### src/rtl/clause_len8.sv
// Clause literal counter: per-clause positive/negative/length counts, empty/unit/invalid flags and first literal index.
// Define CLAUSE_LEN8_REG_OUT_EN to register all outputs (1-cycle latency); otherwise outputs are combinational.
module clause_len8 #(
    parameter int NUM_VARS  = 8,
    parameter int WIDTH     = 4,
    parameter int WIDTH_IDX = 3
) (
    input  logic                    clk,
    input  logic                    rst,
    input  logic                    valid_i,
    input  logic [2*NUM_VARS-1:0]   clause_i,
    output logic                    valid_o,
    output logic [WIDTH-1:0]        len_o,
    output logic [WIDTH-1:0]        pos_cnt_o,
    output logic [WIDTH-1:0]        neg_cnt_o,
    output logic                    empty_o,
    output logic                    unit_o,
    output logic                    invalid_o,
    output logic [WIDTH_IDX-1:0]    first_idx_o
);

    localparam int unsigned MAX_CNT = (1 << WIDTH) - 1;

    function automatic logic [WIDTH-1:0] sat(input int unsigned c);
        if (c > MAX_CNT) return WIDTH'(MAX_CNT);
        return WIDTH'(c);
    endfunction

    logic [WIDTH-1:0]     len_d, pos_d, neg_d;
    logic                 empty_d, unit_d, invalid_d;
    logic [WIDTH_IDX-1:0] idx_d;

    always_comb begin
        int unsigned pos_n;
        int unsigned neg_n;
        logic [1:0]  lit;
        pos_n     = 0;
        neg_n     = 0;
        invalid_d = 1'b0;
        idx_d     = '0;
        lit       = 2'b00;
        // Walk downward so the lowest valid slot is the last one written.
        for (int k = NUM_VARS - 1; k >= 0; k--) begin
            lit = clause_i[2*k +: 2];
            if (lit == 2'b01) pos_n = pos_n + 1;
            if (lit == 2'b10) neg_n = neg_n + 1;
            if (lit == 2'b11) invalid_d = 1'b1;
            if (lit == 2'b01 || lit == 2'b10) idx_d = WIDTH_IDX'(k);
        end
        pos_d   = sat(pos_n);
        neg_d   = sat(neg_n);
        len_d   = sat(pos_n + neg_n);
        // Flags come from the true length, not the saturated one.
        empty_d = (pos_n + neg_n) == 0;
        unit_d  = (pos_n + neg_n) == 1;
    end

`ifdef CLAUSE_LEN8_REG_OUT_EN
    logic                 valid_q;
    logic [WIDTH-1:0]     len_q, pos_q, neg_q;
    logic                 empty_q, unit_q, invalid_q;
    logic [WIDTH_IDX-1:0] idx_q;

    always_ff @(posedge clk or negedge rst) begin
        if (!rst) begin
            valid_q   <= 1'b0;
            len_q     <= '0;
            pos_q     <= '0;
            neg_q     <= '0;
            empty_q   <= 1'b0;
            unit_q    <= 1'b0;
            invalid_q <= 1'b0;
            idx_q     <= '0;
        end else begin
            valid_q <= valid_i;
            if (valid_i) begin
                len_q     <= len_d;
                pos_q     <= pos_d;
                neg_q     <= neg_d;
                empty_q   <= empty_d;
                unit_q    <= unit_d;
                invalid_q <= invalid_d;
                idx_q     <= idx_d;
            end
        end
    end

    assign valid_o     = valid_q;
    assign len_o       = len_q;
    assign pos_cnt_o   = pos_q;
    assign neg_cnt_o   = neg_q;
    assign empty_o     = empty_q;
    assign unit_o      = unit_q;
    assign invalid_o   = invalid_q;
    assign first_idx_o = idx_q;
`else
    logic unused_clk_rst;
    assign unused_clk_rst = clk ^ rst;

    assign valid_o     = valid_i;
    assign len_o       = len_d;
    assign pos_cnt_o   = pos_d;
    assign neg_cnt_o   = neg_d;
    assign empty_o     = empty_d;
    assign unit_o      = unit_d;
    assign invalid_o   = invalid_d;
    assign first_idx_o = idx_d;
`endif

endmodule

### config.mk
export PLATFORM = asap7
export DESIGN_NAME = clause_len8
export DESIGN_NICKNAME = d
export VERILOG_FILES = /design/src/rtl/clause_len8.sv
export SDC_FILE = /design/constraint.sdc
export NUM_CORES = 1
export LEC_CHECK = 0
export BUFFER_PORTS_ARGS = -buffer_cell BUFx2_ASAP7_75t_R
export CAP_MARGIN = 20
export CORE_MARGIN = 2.5
export CORE_UTILIZATION = 56
export CORNER = WC
export DETAILED_ROUTE_END_ITERATION = 8
export GPL_TIMING_DRIVEN = 0
export PLACE_DENSITY = 0.9
export SYNTH_ARGS = -nofsm -noshare
export SYNTH_HDL_FRONTEND = slang
export SYNTH_SLANG_ARGS = --single-unit
### constraint.sdc
# times in ps, capacitances in fF
create_clock -name vclk -period 1990
set_input_delay 99.5 -clock vclk [all_inputs]
set_output_delay 99.5 -clock vclk [all_outputs]
set_load 1 [all_outputs]
# --- After elaboration in Yosys (flattened, before gate mapping) ---
# Cells that the tools add are included.
totals:
  output_inout_bits: 19
  ff_bits: 0
op_classes:
  n_addsub: 15
  n_reduce_logical: 9
  eq_ne: 25
  n_lt_le_gt_ge: 3
  mux: 41
ops:
  columns: ["op", "count"]
  rows:
  - ["$add A32 B1 Y32 const B", 14]
  - ["$mux W32", 14]
  - ["$gt A32 B4 Y1 const B", 3]
  - ["$add A32 B32 Y32", 1]
  - ["$eq A2 B2 Y1 const B", 16]
  - ["$eq A32 B1 Y1 const B", 1]
  - ["$logic_not A32 Y1", 1]
  - ["$mux W3", 8]
  - ["$mux W4", 6]
  - ["$eq A2 B1 Y1 const B", 8]
  - ["$mux W1", 13]
  - ["$logic_or A1 B1 Y1", 8]

# --- Depth between registers and ports, before layout ---
# Gate-level depths: netlist of run 1.
logic_depth:
  word_depth: 20
  ltp_mapped: 17
  depth_no_buf: 16

# --- Worst setup path after synthesis of run 1 ---
# Ideal clock, no wire load.
synth_path:
  path_kind: "in2out"
  start: "in clause_i[13]"
  end: "out unit_o"
  t_required_ps: 1890.5
  path_slack_ps: 996.6
  path_stages: 13
  arrival_ps: 893.9
  path_cell_list: "INVx1 > AND2x2 > INVx1 > FAx1 > FAx1 > OR3x2 > FAx1 > OA211x2 > NOR2x1 > AOI21x1 > FAx1 > NOR2x1 > AND5x1"
synth_between:
  elab_chain_cells: 16
  word_cells_on_any_way: 30
  classes_between: "add/sub (13); eq/ne (3); mux (14)"
synth_rtl:
  columns: ["item", "line_no", "rtl"]
  rows:
  - ["start: declaration", "11", "input logic [2*NUM_VARS-1:0] clause_i,"]
  - ["$eq A2 B1 Y1 or $eq A2 B2 Y1 (tied branches)", "45, 46", null]
  - ["$mux W32, on equally long branches", "45, 46", null]
  - ["$add A32 B1 Y32, on equally long branches", "45, 46", null]
  - ["$mux W32, on equally long branches", "45, 46", null]
  - ["$add A32 B1 Y32, on equally long branches", "45, 46", null]
  - ["$mux W32, on equally long branches", "45, 46", null]
  - ["$add A32 B1 Y32, on equally long branches", "45, 46", null]
  - ["$mux W32, on equally long branches", "45, 46", null]
  - ["$add A32 B1 Y32, on equally long branches", "45, 46", null]
  - ["$mux W32, on equally long branches", "45, 46", null]
  - ["$add A32 B1 Y32, on equally long branches", "45, 46", null]
  - ["$mux W32, on equally long branches", "45, 46", null]
  - ["$add A32 B1 Y32, on equally long branches", "45, 46", null]
  - ["$mux W32, on equally long branches", "45, 46", null]
  - ["$add A32 B32 Y32 *", "55", "unit_d = (pos_n + neg_n) == 1;"]
  - ["$eq A32 B1 Y1 *", "55", null]
  - ["end: declaration", "17", "output logic unit_o,"]
# Every way passes the cells marked *; elsewhere a longest branch is shown, timed or not.

# --- Worst setup path in the final report of run 1 ---
# Ends and elaborated chain as after synthesis.

==> impl_metrics.json, run 1 <==
{
  "antenna_left": 0,
  "grt_usage_pct": 4.00,
  "holdWs_ps": 243,
  "p_leak_nw": 162,
  "grt_max_degree": 7,
  "wl_per_cell_um": 1.70,
  "hold_path_end": "valid_o",
  "syn2layout_area_growth_pct": 29.2,
  "drv_cap": 0,
  "status": "finished clean",
  "tightest_slew_ps": 192,
  "hold_viol": 0,
  "die_width_um": 9.61,
  "cp_slowest_cell": "FAx1",
  "avgViaCountPerCell": 5.90,
  "cp.required_ps": 1891,
  "final_cell_mix": "BUFx2 (36), INVx1 (23), AND2x2 (9), NOR2x1 (9), FAx1 (8)",
  "yosys_warnings": 1,
  "rsz0062_at_grt": "false",
  "firstDrtPassIters": 4,
  "coreArea_sq_um": 19.6,
  "grt_overflow": 0,
  "synthTopCellsByArea": "FAx1 (14%), INVx1 (8.4%), XNOR2x2 (8.1%)",
  "grt_first_pass_wirelength_um": 489,
  "min_period_ps": 1126,
  "netlist_instances": 117,
  "power_density_nw_per_um2": 1160,
  "n_antenna_cell": 0,
  "instances_no_fill": 184,
  "path_max_fanout": 5,
  "syn_area_sq_um": 11.9,
  "avgSynthCellArea_sq_um": 0.102,
  "ir_worst_vdd_v": 0.000518,
  "io_pins": 38,
  "clkbuf_count": 0,
  "post-place-cells": 184,
  "dr_total_vias": 1085,
  "fin_tns_setup_ps": 0,
  "drc": 0,
  "routed_wirelength_um": 312,
  "slew_headroom_pct": 40.0,
  "worst_ep_arrival_time_ps": 1027,
  "hp-start": "valid_i",
  "setup_violations": 0,
  "grt_pass1_vias": 1086,
  "final_common_cell": "BUFx2",
  "critPathKind": "in2out",
  "clock.fmax_ghz": 0.888,
  "gp_congestion": 0.499,
  "start_util_pct": 60.9,
  "yosysTopAreaCell": "FAx1",
  "seq_area_frac_synth_pct": 0,
  "cp-start-kind": "input port",
  "port_buffers": 35,
  "drt-initial-drc-count": 4,
  "whs_path_depth": 2,
  "hold_buffers": 0,
  "cts-resized-gates": 0,
  "critical_path.most_common_cell": "FAx1",
  "fp-row-count": 16,
  "cts_setup_buffers": 0,
  "dp_hpwl_um": 296,
  "hold_class": "in2out",
  "synth_fp_nets": 144,
  "crit_path_end_kind": "output port",
  "die_h_um": 9.61,
  "slew_violations": 0,
  "die_area_sq_um": 92.4,
  "synth_top_area_share_pct": 13.7,
  "numSequentialCells": 0,
  "seq_area_sq_um": 0,
  "finalCritPeriodShare_pct": 56.6,
  "crit_chain": "BUFx2 -> INVx1 -> AND2x2 -> INVx1 -> FAx1 -> FAx1 -> OR3x2 -> FAx1 -> OA211x2 -> NOR2x1 -> AOI21x1 -> FAx1 -> NOR2x1 -> AND5x1 -> BUFx2",
  "drive_gt1_share_pct": 45.4,
  "fin_nets": 181,
  "ys_types": 28,
  "slowest_delay_ps": 156
}
final cells by class:
class                           instances  area, sq um
Inverter                               25         1.12
Buffer                                  3        0.248
Multi-Input combinational cell         89         10.6
Fill cell                             117         4.18
Tap cell                               32        0.933
Timing Repair Buffer                   35         2.55
power by group:
part / switching (mW) / internal [mW] / leakage (nW) / total (mW)
Clock: 0 / 0 / 0 / 0
Sequential: 0 / 0 / 0 / 0
Combinational: 0.00872 / 0.00897 / 162 / 0.0179
worst max-delay path, delay by kind of cell:
| kind | cells | cell delay, ps |
|---|---|---|
| buf+inv | 4 | 96 |
| fa+ha+maj | 4 | 465 |
| simple gates | 5 | 230 |
| compound gates | 2 | 134 |
kinds of logic after synthesis:
group           share of synthesized area, %
xor+xnor                                18.0
simple gates                            32.9
fa+ha+maj                               15.9
compound gates                          21.8
buf+inv                                 11.5
how the worst max path moves through the flow:
stage	to	slack (ps)	from	cells after the start
2_1_floorplan	unit_o	997	clause_i[13]	13
4_1_cts	unit_o	860	clause_i[13]	15
6_report	unit_o	864	clause_i[13]	15
3_5_place_dp	unit_o	861	clause_i[13]	15
3_3_place_gp	unit_o	896	clause_i[13]	15
5_1_grt	unit_o	812	clause_i[13]	15
per-stage QoR:
stage	setup WS (ps)	utilization [%]	instance area [sq um]	power, mW
2_1_floorplan	997	-	11.9	0.0127
3_3_place_gp	896	78.6	15.4	0.0178
3_5_place_dp	861	78.6	15.4	0.0181
4_1_cts	860	78.6	15.4	0.0182
5_1_grt	812	78.6	15.4	0.0189
6_report	864	78.6	15.4	0.0179
layer usage:
metal / up-vias / wire, um / GRT usage, %
M7: - / 0 / 0
M6: 0 / 0 / 0
M5: 0 / 25 / 1.41
M4: 20 / 38 / 1.85
M3: 77 / 154 / 8.73
M2: 561 / 93 / 7.29
M1: 427 / - / -
cells in the mapped netlist, drive strengths merged:
cell type  count
NAND2          6
MAJ            2
AND4           1
AND2           9
AND5           1
OA21           2
OA211          3
NOR3           1
XNOR2         10
AOI22          1
OAI21          4
FA             8
OR4            2
BUF            3
AO21           6
OR2            3
AND3           7
AO221          1
XOR2           3
NOR2           9
INV           25
AO22           4
AOI21          2
OR3            4
Note: power is estimated with default switching activity, not from simulation.
==> run 2: changes to the inputs <==
--- a/config.mk
+++ b/config.mk
@@ -8,11 +8,11 @@
 export BUFFER_PORTS_ARGS = -buffer_cell BUFx2_ASAP7_75t_R
 export CAP_MARGIN = 20
 export CORE_MARGIN = 2.5
-export CORE_UTILIZATION = 56
+export CORE_UTILIZATION = 52
 export CORNER = WC
 export DETAILED_ROUTE_END_ITERATION = 8
 export GPL_TIMING_DRIVEN = 0
-export PLACE_DENSITY = 0.9
+export PLACE_DENSITY = 0.85
 export SYNTH_ARGS = -nofsm -noshare
 export SYNTH_HDL_FRONTEND = slang
 export SYNTH_SLANG_ARGS = --single-unit
==> constraint.sdc (replaced) <==
# times in ps, capacitances in fF
create_clock -name vclk -period 1054
set_input_delay 52.7 -clock vclk [all_inputs]
set_output_delay 52.7 -clock vclk [all_outputs]
set_load 1 [all_outputs]
==> run 2 against run 1 <==
  * Cell count is 1.6% higher
  * Cell area rose by 1.5%
  * Power up 93%
  * Hold slack worse by 94 ps
  * Largest power group unchanged
  * Routed wire length up 0.32%
  * Critical endpoint unchanged
  * Largest cell class unchanged
  * Combinational power is 92% higher
==> impl_metrics.json, run 2 (same netlist as run 1, synthesis figures left out) <==
{
  "die_area_sq_um": 95.8,
  "crit_path_end_kind": "output port",
  "dr_total_vias": 1135,
  "fin_nets": 184,
  "layout_setup_ws_ps": 80.9,
  "slew_headroom_pct": 53.3,
  "firstDrtPassIters": 1,
  "n_antenna_cell": 0,
  "gp_congestion": 0.481,
  "cp.required_ps": 1001,
  "fin_util_pct": 77.1,
  "die_h_um": 9.79,
  "drv_cap": 0,
  "slowest_delay_ps": 114,
  "switchingPower_mw": 0.0167,
  "fill_cells": 136,
  "min_period_ps": 973,
  "whs_path_depth": 2,
  "port_buffers": 35,
  "worst_ep_arrival_time_ps": 920,
  "p_int_mw": 0.0175,
  "final_cell_mix": "BUFx2 (38), INVx1 (23), AND2x2 (9), NOR2x1 (9), FAx1 (8)",
  "seq_area_sq_um": 0,
  "place_ws_ps": 28.7,
  "ir_worst_vdd_v": 0.00111,
  "p_seq_share_pct": 0,
  "hold_path_end": "valid_o",
  "slew_violations": 0,
  "switching_share_pct": 48.5,
  "fp-row-count": 16,
  "final_common_cell": "BUFx2",
  "cp_slowest_cell": "FAx1",
  "grt_overflow": 0,
  "clkbuf_count": 0,
  "cts-resized-gates": 0,
  "grt_max_degree": 7,
  "tightest_slew_ps": 150,
  "hp-start": "valid_i",
  "setup_violations": 0,
  "hold_viol": 0,
  "finalCritPeriodShare_pct": 92.3,
  "cp-start-kind": "input port",
  "avgViaCountPerCell": 6.07,
  "rsz0062_at_grt": "false",
  "clkPwrFrac_pct": 0,
  "clock.fmax_ghz": 1.03,
  "fin_tns_setup_ps": 0,
  "multi_input_area_sq_um": 10.6,
  "coreArea_sq_um": 20.3,
  "drive_gt1_share_pct": 46.5,
  "power_density_nw_per_um2": 2200,
  "status": "finished clean",
  "critical_path.most_common_cell": "FAx1",
  "worstSetupStartpoint": "clause_i[15]",
  "start_util_pct": 58.8,
  "syn2layout_area_growth_pct": 31.2,
  "antenna_left": 0,
  "grt_usage_pct": 3.79,
  "grt_pass1_vias": 1055,
  "crit_chain": "BUFx2 -> INVx1 -> NOR2x1 -> FAx1 -> INVx1 -> FAx1 -> OR3x1 -> BUFx3 -> FAx1 -> XNOR2x2 -> FAx1 -> INVx1 -> FAx1 -> NOR2x1 -> AND5x1 -> BUFx2",
  "grt_first_pass_wirelength_um": 493,
  "dp_hpwl_um": 293,
  "drt-initial-drc-count": 0,
  "path_max_fanout": 5,
  "critPathKind": "in2out",
  "p_leak_nw": 166,
  "io_pins": 38,
  "numSequentialCells": 0,
  "wl_per_cell_um": 1.67,
  "drc": 0,
  "hold_class": "in2out",
  "combPwrFrac_pct": 100.0,
  "routed_wirelength_um": 313,
  "die_width_um": 9.79
}
[run 2: cell count changes in the layout (fill, tap and decap cells not counted), sizes merged]
cell | before | now
BUF | 38 | 41
[run 2: routing by layer]
layer,part of all wire [%],vias to the layer above,wire length (um),global-route usage (%)
M1,-,434,-,-
M2,33,591,102,7.23
M3,45,78,142,7.33
M4,12,30,37,1.90
M5,9.6,2,30,2.05
M6,0,0,0,0
M7,0,-,0,0
[run 2: worst max-delay path by stage]
stage                   to  cells past startpoint  slack, ps
floorplan           unit_o                     13        154
global placement    unit_o                     15         49
detailed placement  unit_o                     15         29
CTS                 unit_o                     15         27
global route        unit_o                     16         35
finish              unit_o                     16         81
[run 2: layout make-up]
cell class	count	share of cell area, %
buffer	3	1.58
inverter	25	7.18
multi-input combinational	89	67.5
tap	32	5.96
timing repair buffer	38	17.8
[run 2: power by group through the flow]
stage | sequential, mW | combinational, mW | clock [mW]
2_1_floorplan | 0 | 0.0239 | 0
4_1_cts | 0 | 0.0342 | 0
3_5_place_dp | 0 | 0.0341 | 0
6_report | 0 | 0.0344 | 0
5_1_grt | 0 | 0.0366 | 0
3_3_place_gp | 0 | 0.0336 | 0
[run 2: timing repair]
item | in CTS | in global routing
setup buffers | 0 | 3
hold buffers | 0 | 0
endpoints found under the setup margin | 0 | 1
hold endpoints to repair | 0 | 0
[run 2: metrics by stage]
step,cell area [sq um],total power [mW],std cells,hold WS [ps]
finish,15.6,0.0344,187,150
global route,15.6,0.0366,187,152
CTS,15.4,0.0342,184,151
detailed placement,15.4,0.0341,184,151
global placement,15.4,0.0336,184,151
floorplan,11.9,0.0239,117,126
[run 2: critical path: cells and delay by family]
kind,cells,cell delay (ps)
xor+xnor,1,88
fa+ha+maj,5,425
buf+inv,6,170
simple gates,4,182
==> run 3: changes to the inputs <==
==> config.mk (replaced) <==
export PLATFORM = asap7
export DESIGN_NAME = clause_len8
export DESIGN_NICKNAME = d
export VERILOG_FILES = /design/src/rtl/clause_len8.sv
export SDC_FILE = /design/constraint.sdc
export NUM_CORES = 1
export LEC_CHECK = 0
export CAP_MARGIN = 20
export CORE_MARGIN = 2.5
export CORE_UTILIZATION = 60
export CORNER = WC
export DETAILED_ROUTE_END_ITERATION = 8
export DONT_BUFFER_PORTS = 1
export PLACE_DENSITY = 0.78
export SYNTH_ARGS = -nofsm -noshare
export SYNTH_HDL_FRONTEND = slang
export SYNTH_SLANG_ARGS = --single-unit
==> run 3 against run 2 <==
  * Routed wire length down 13%
  * Clock-buffer cell count unchanged
  * Non-clock buffer count shrank 39
  * Largest cell class unchanged
  * Cell area decreased by 19%
  * Flip-flop and latch count did not move
==> impl_metrics.json, run 3 (same netlist as run 1, synthesis figures left out) <==
{
  "hold_viol": 0,
  "dp_hpwl_um": 257,
  "final_cell_mix": "INVx1 (23), AND2x2 (9), NOR2x1 (9), FAx1 (8), AND3x1 (7)",
  "die_width_um": 9.46,
  "crit_chain": "INVx1 -> NOR2x1 -> FAx1 -> INVx1 -> FAx1 -> OR3x1 -> FAx1 -> XNOR2x2 -> FAx1 -> INVx1 -> FAx1 -> NOR2x1 -> AND5x1",
  "drt-initial-drc-count": 11,
  "drv_cap": 0,
  "cp-start-kind": "input port",
  "grt_overflow": 0,
  "hold_path_end": "valid_o",
  "grt_util_m4_pct": 3.47,
  "use_m3_pct": 7.20,
  "hold_buffers": 0,
  "slew_headroom_pct": 53.7,
  "avgViaCountPerCell": 6.23,
  "antenna_left": 0,
  "whs_path_depth": 0,
  "finalCritPeriodShare_pct": 85.5,
  "n_antenna_cell": 0,
  "dr_total_vias": 910,
  "top_usage_layer": "M3",
  "grt_max_degree": 7,
  "cts-resized-gates": 0,
  "final_common_cell": "INVx1",
  "fp-row-count": 15,
  "syn2layout_area_growth_pct": 6.48,
  "clkbuf_count": 0,
  "clock.fmax_ghz": 1.11,
  "die_h_um": 9.46,
  "worst_ep_arrival_time_ps": 848,
  "start_util_pct": 67.3,
  "fill_cells": 103,
  "cp.required_ps": 1001,
  "tightest_slew_ps": 148,
  "path_max_fanout": 5,
  "hold_class": "in2out",
  "seq_area_sq_um": 0,
  "multi_input_area_sq_um": 10.6,
  "slew_violations": 0,
  "fin_nets": 145,
  "critical_path.most_common_cell": "FAx1",
  "grt_first_pass_wirelength_um": 429,
  "critPathKind": "in2out",
  "routed_wirelength_um": 271,
  "hp-start": "valid_i",
  "numSequentialCells": 0,
  "rsz0062_at_grt": "false",
  "cts_setup_buffers": 0,
  "power_density_nw_per_um2": 2070,
  "status": "finished clean",
  "grtUsagem2_pct": 5.67,
  "die_area_sq_um": 89.5,
  "crit_path_end_kind": "output port",
  "wl_per_cell_um": 1.86,
  "gp_congestion": 0.497,
  "setup_violations": 0,
  "grt_usage_pct": 3.59,
  "power_mw": 0.0262,
  "slowest_delay_ps": 125,
  "firstDrtPassIters": 2,
  "coreArea_sq_um": 17.7,
  "critPathTopFamily": "adder cells",
  "drc": 0,
  "cp_slowest_cell": "FAx1",
  "port_buffers": 0,
  "ir_worst_vdd_v": 0.000820,
  "grt_pass1_vias": 930,
  "fin_util_pct": 71.7,
  "min_period_ps": 901,
  "drive_gt1_share_pct": 28.4,
  "io_pins": 38,
  "fin_tns_setup_ps": 0,
  "path_buf_inv": 3,
  "p_leak_nw": 118
}
==> run 3: area by class of cell <==
type | instances | area share, %
well taps | 30 | 6.89
inverters | 25 | 8.84
multi-input cells | 89 | 83.1
repair buffers | 2 | 1.15
==> run 3: through the flow <==
| stage | instances | hold slack (ps) | setup WS, ps | instance area [sq um] |
|---|---|---|---|---|
| 2_1_floorplan | 117 | 126 | 154 | 11.9 |
| 3_3_place_gp | 146 | 105 | 162 | 12.7 |
| 3_5_place_dp | 146 | 105 | 148 | 12.7 |
| 4_1_cts | 146 | 105 | 148 | 12.7 |
| 5_1_grt | 146 | 105 | 109 | 12.7 |
| 6_report | 146 | 105 | 153 | 12.7 |
==> run 3: per-layer routing <==
layer,vias to the layer above,wire [um]
M7,-,0
M6,0,0
M5,0,22
M4,15,55
M3,64,121
M2,477,72
M1,354,-
==> run 3: how the worst max path moves through the flow <==
stage                            start  endpoint  slack, ps  cells after the start
after floorplan           clause_i[13]    unit_o        154                     13
after global routing      clause_i[15]    unit_o        109                     13
after detailed placement  clause_i[15]    unit_o        148                     13
after global placement    clause_i[15]    unit_o        162                     13
after CTS                 clause_i[15]    unit_o        148                     13
final                     clause_i[15]    unit_o        153                     13
==> run 3: power breakdown <==
group / switching (mW) / internal [mW] / leakage (nW) / total [mW]
Clock: 0 / 0 / 0 / 0
Combinational: 0.0140 / 0.0121 / 118 / 0.0262
Sequential: 0 / 0 / 0 / 0
Total: 0.0140 / 0.0121 / 118 / 0.0262
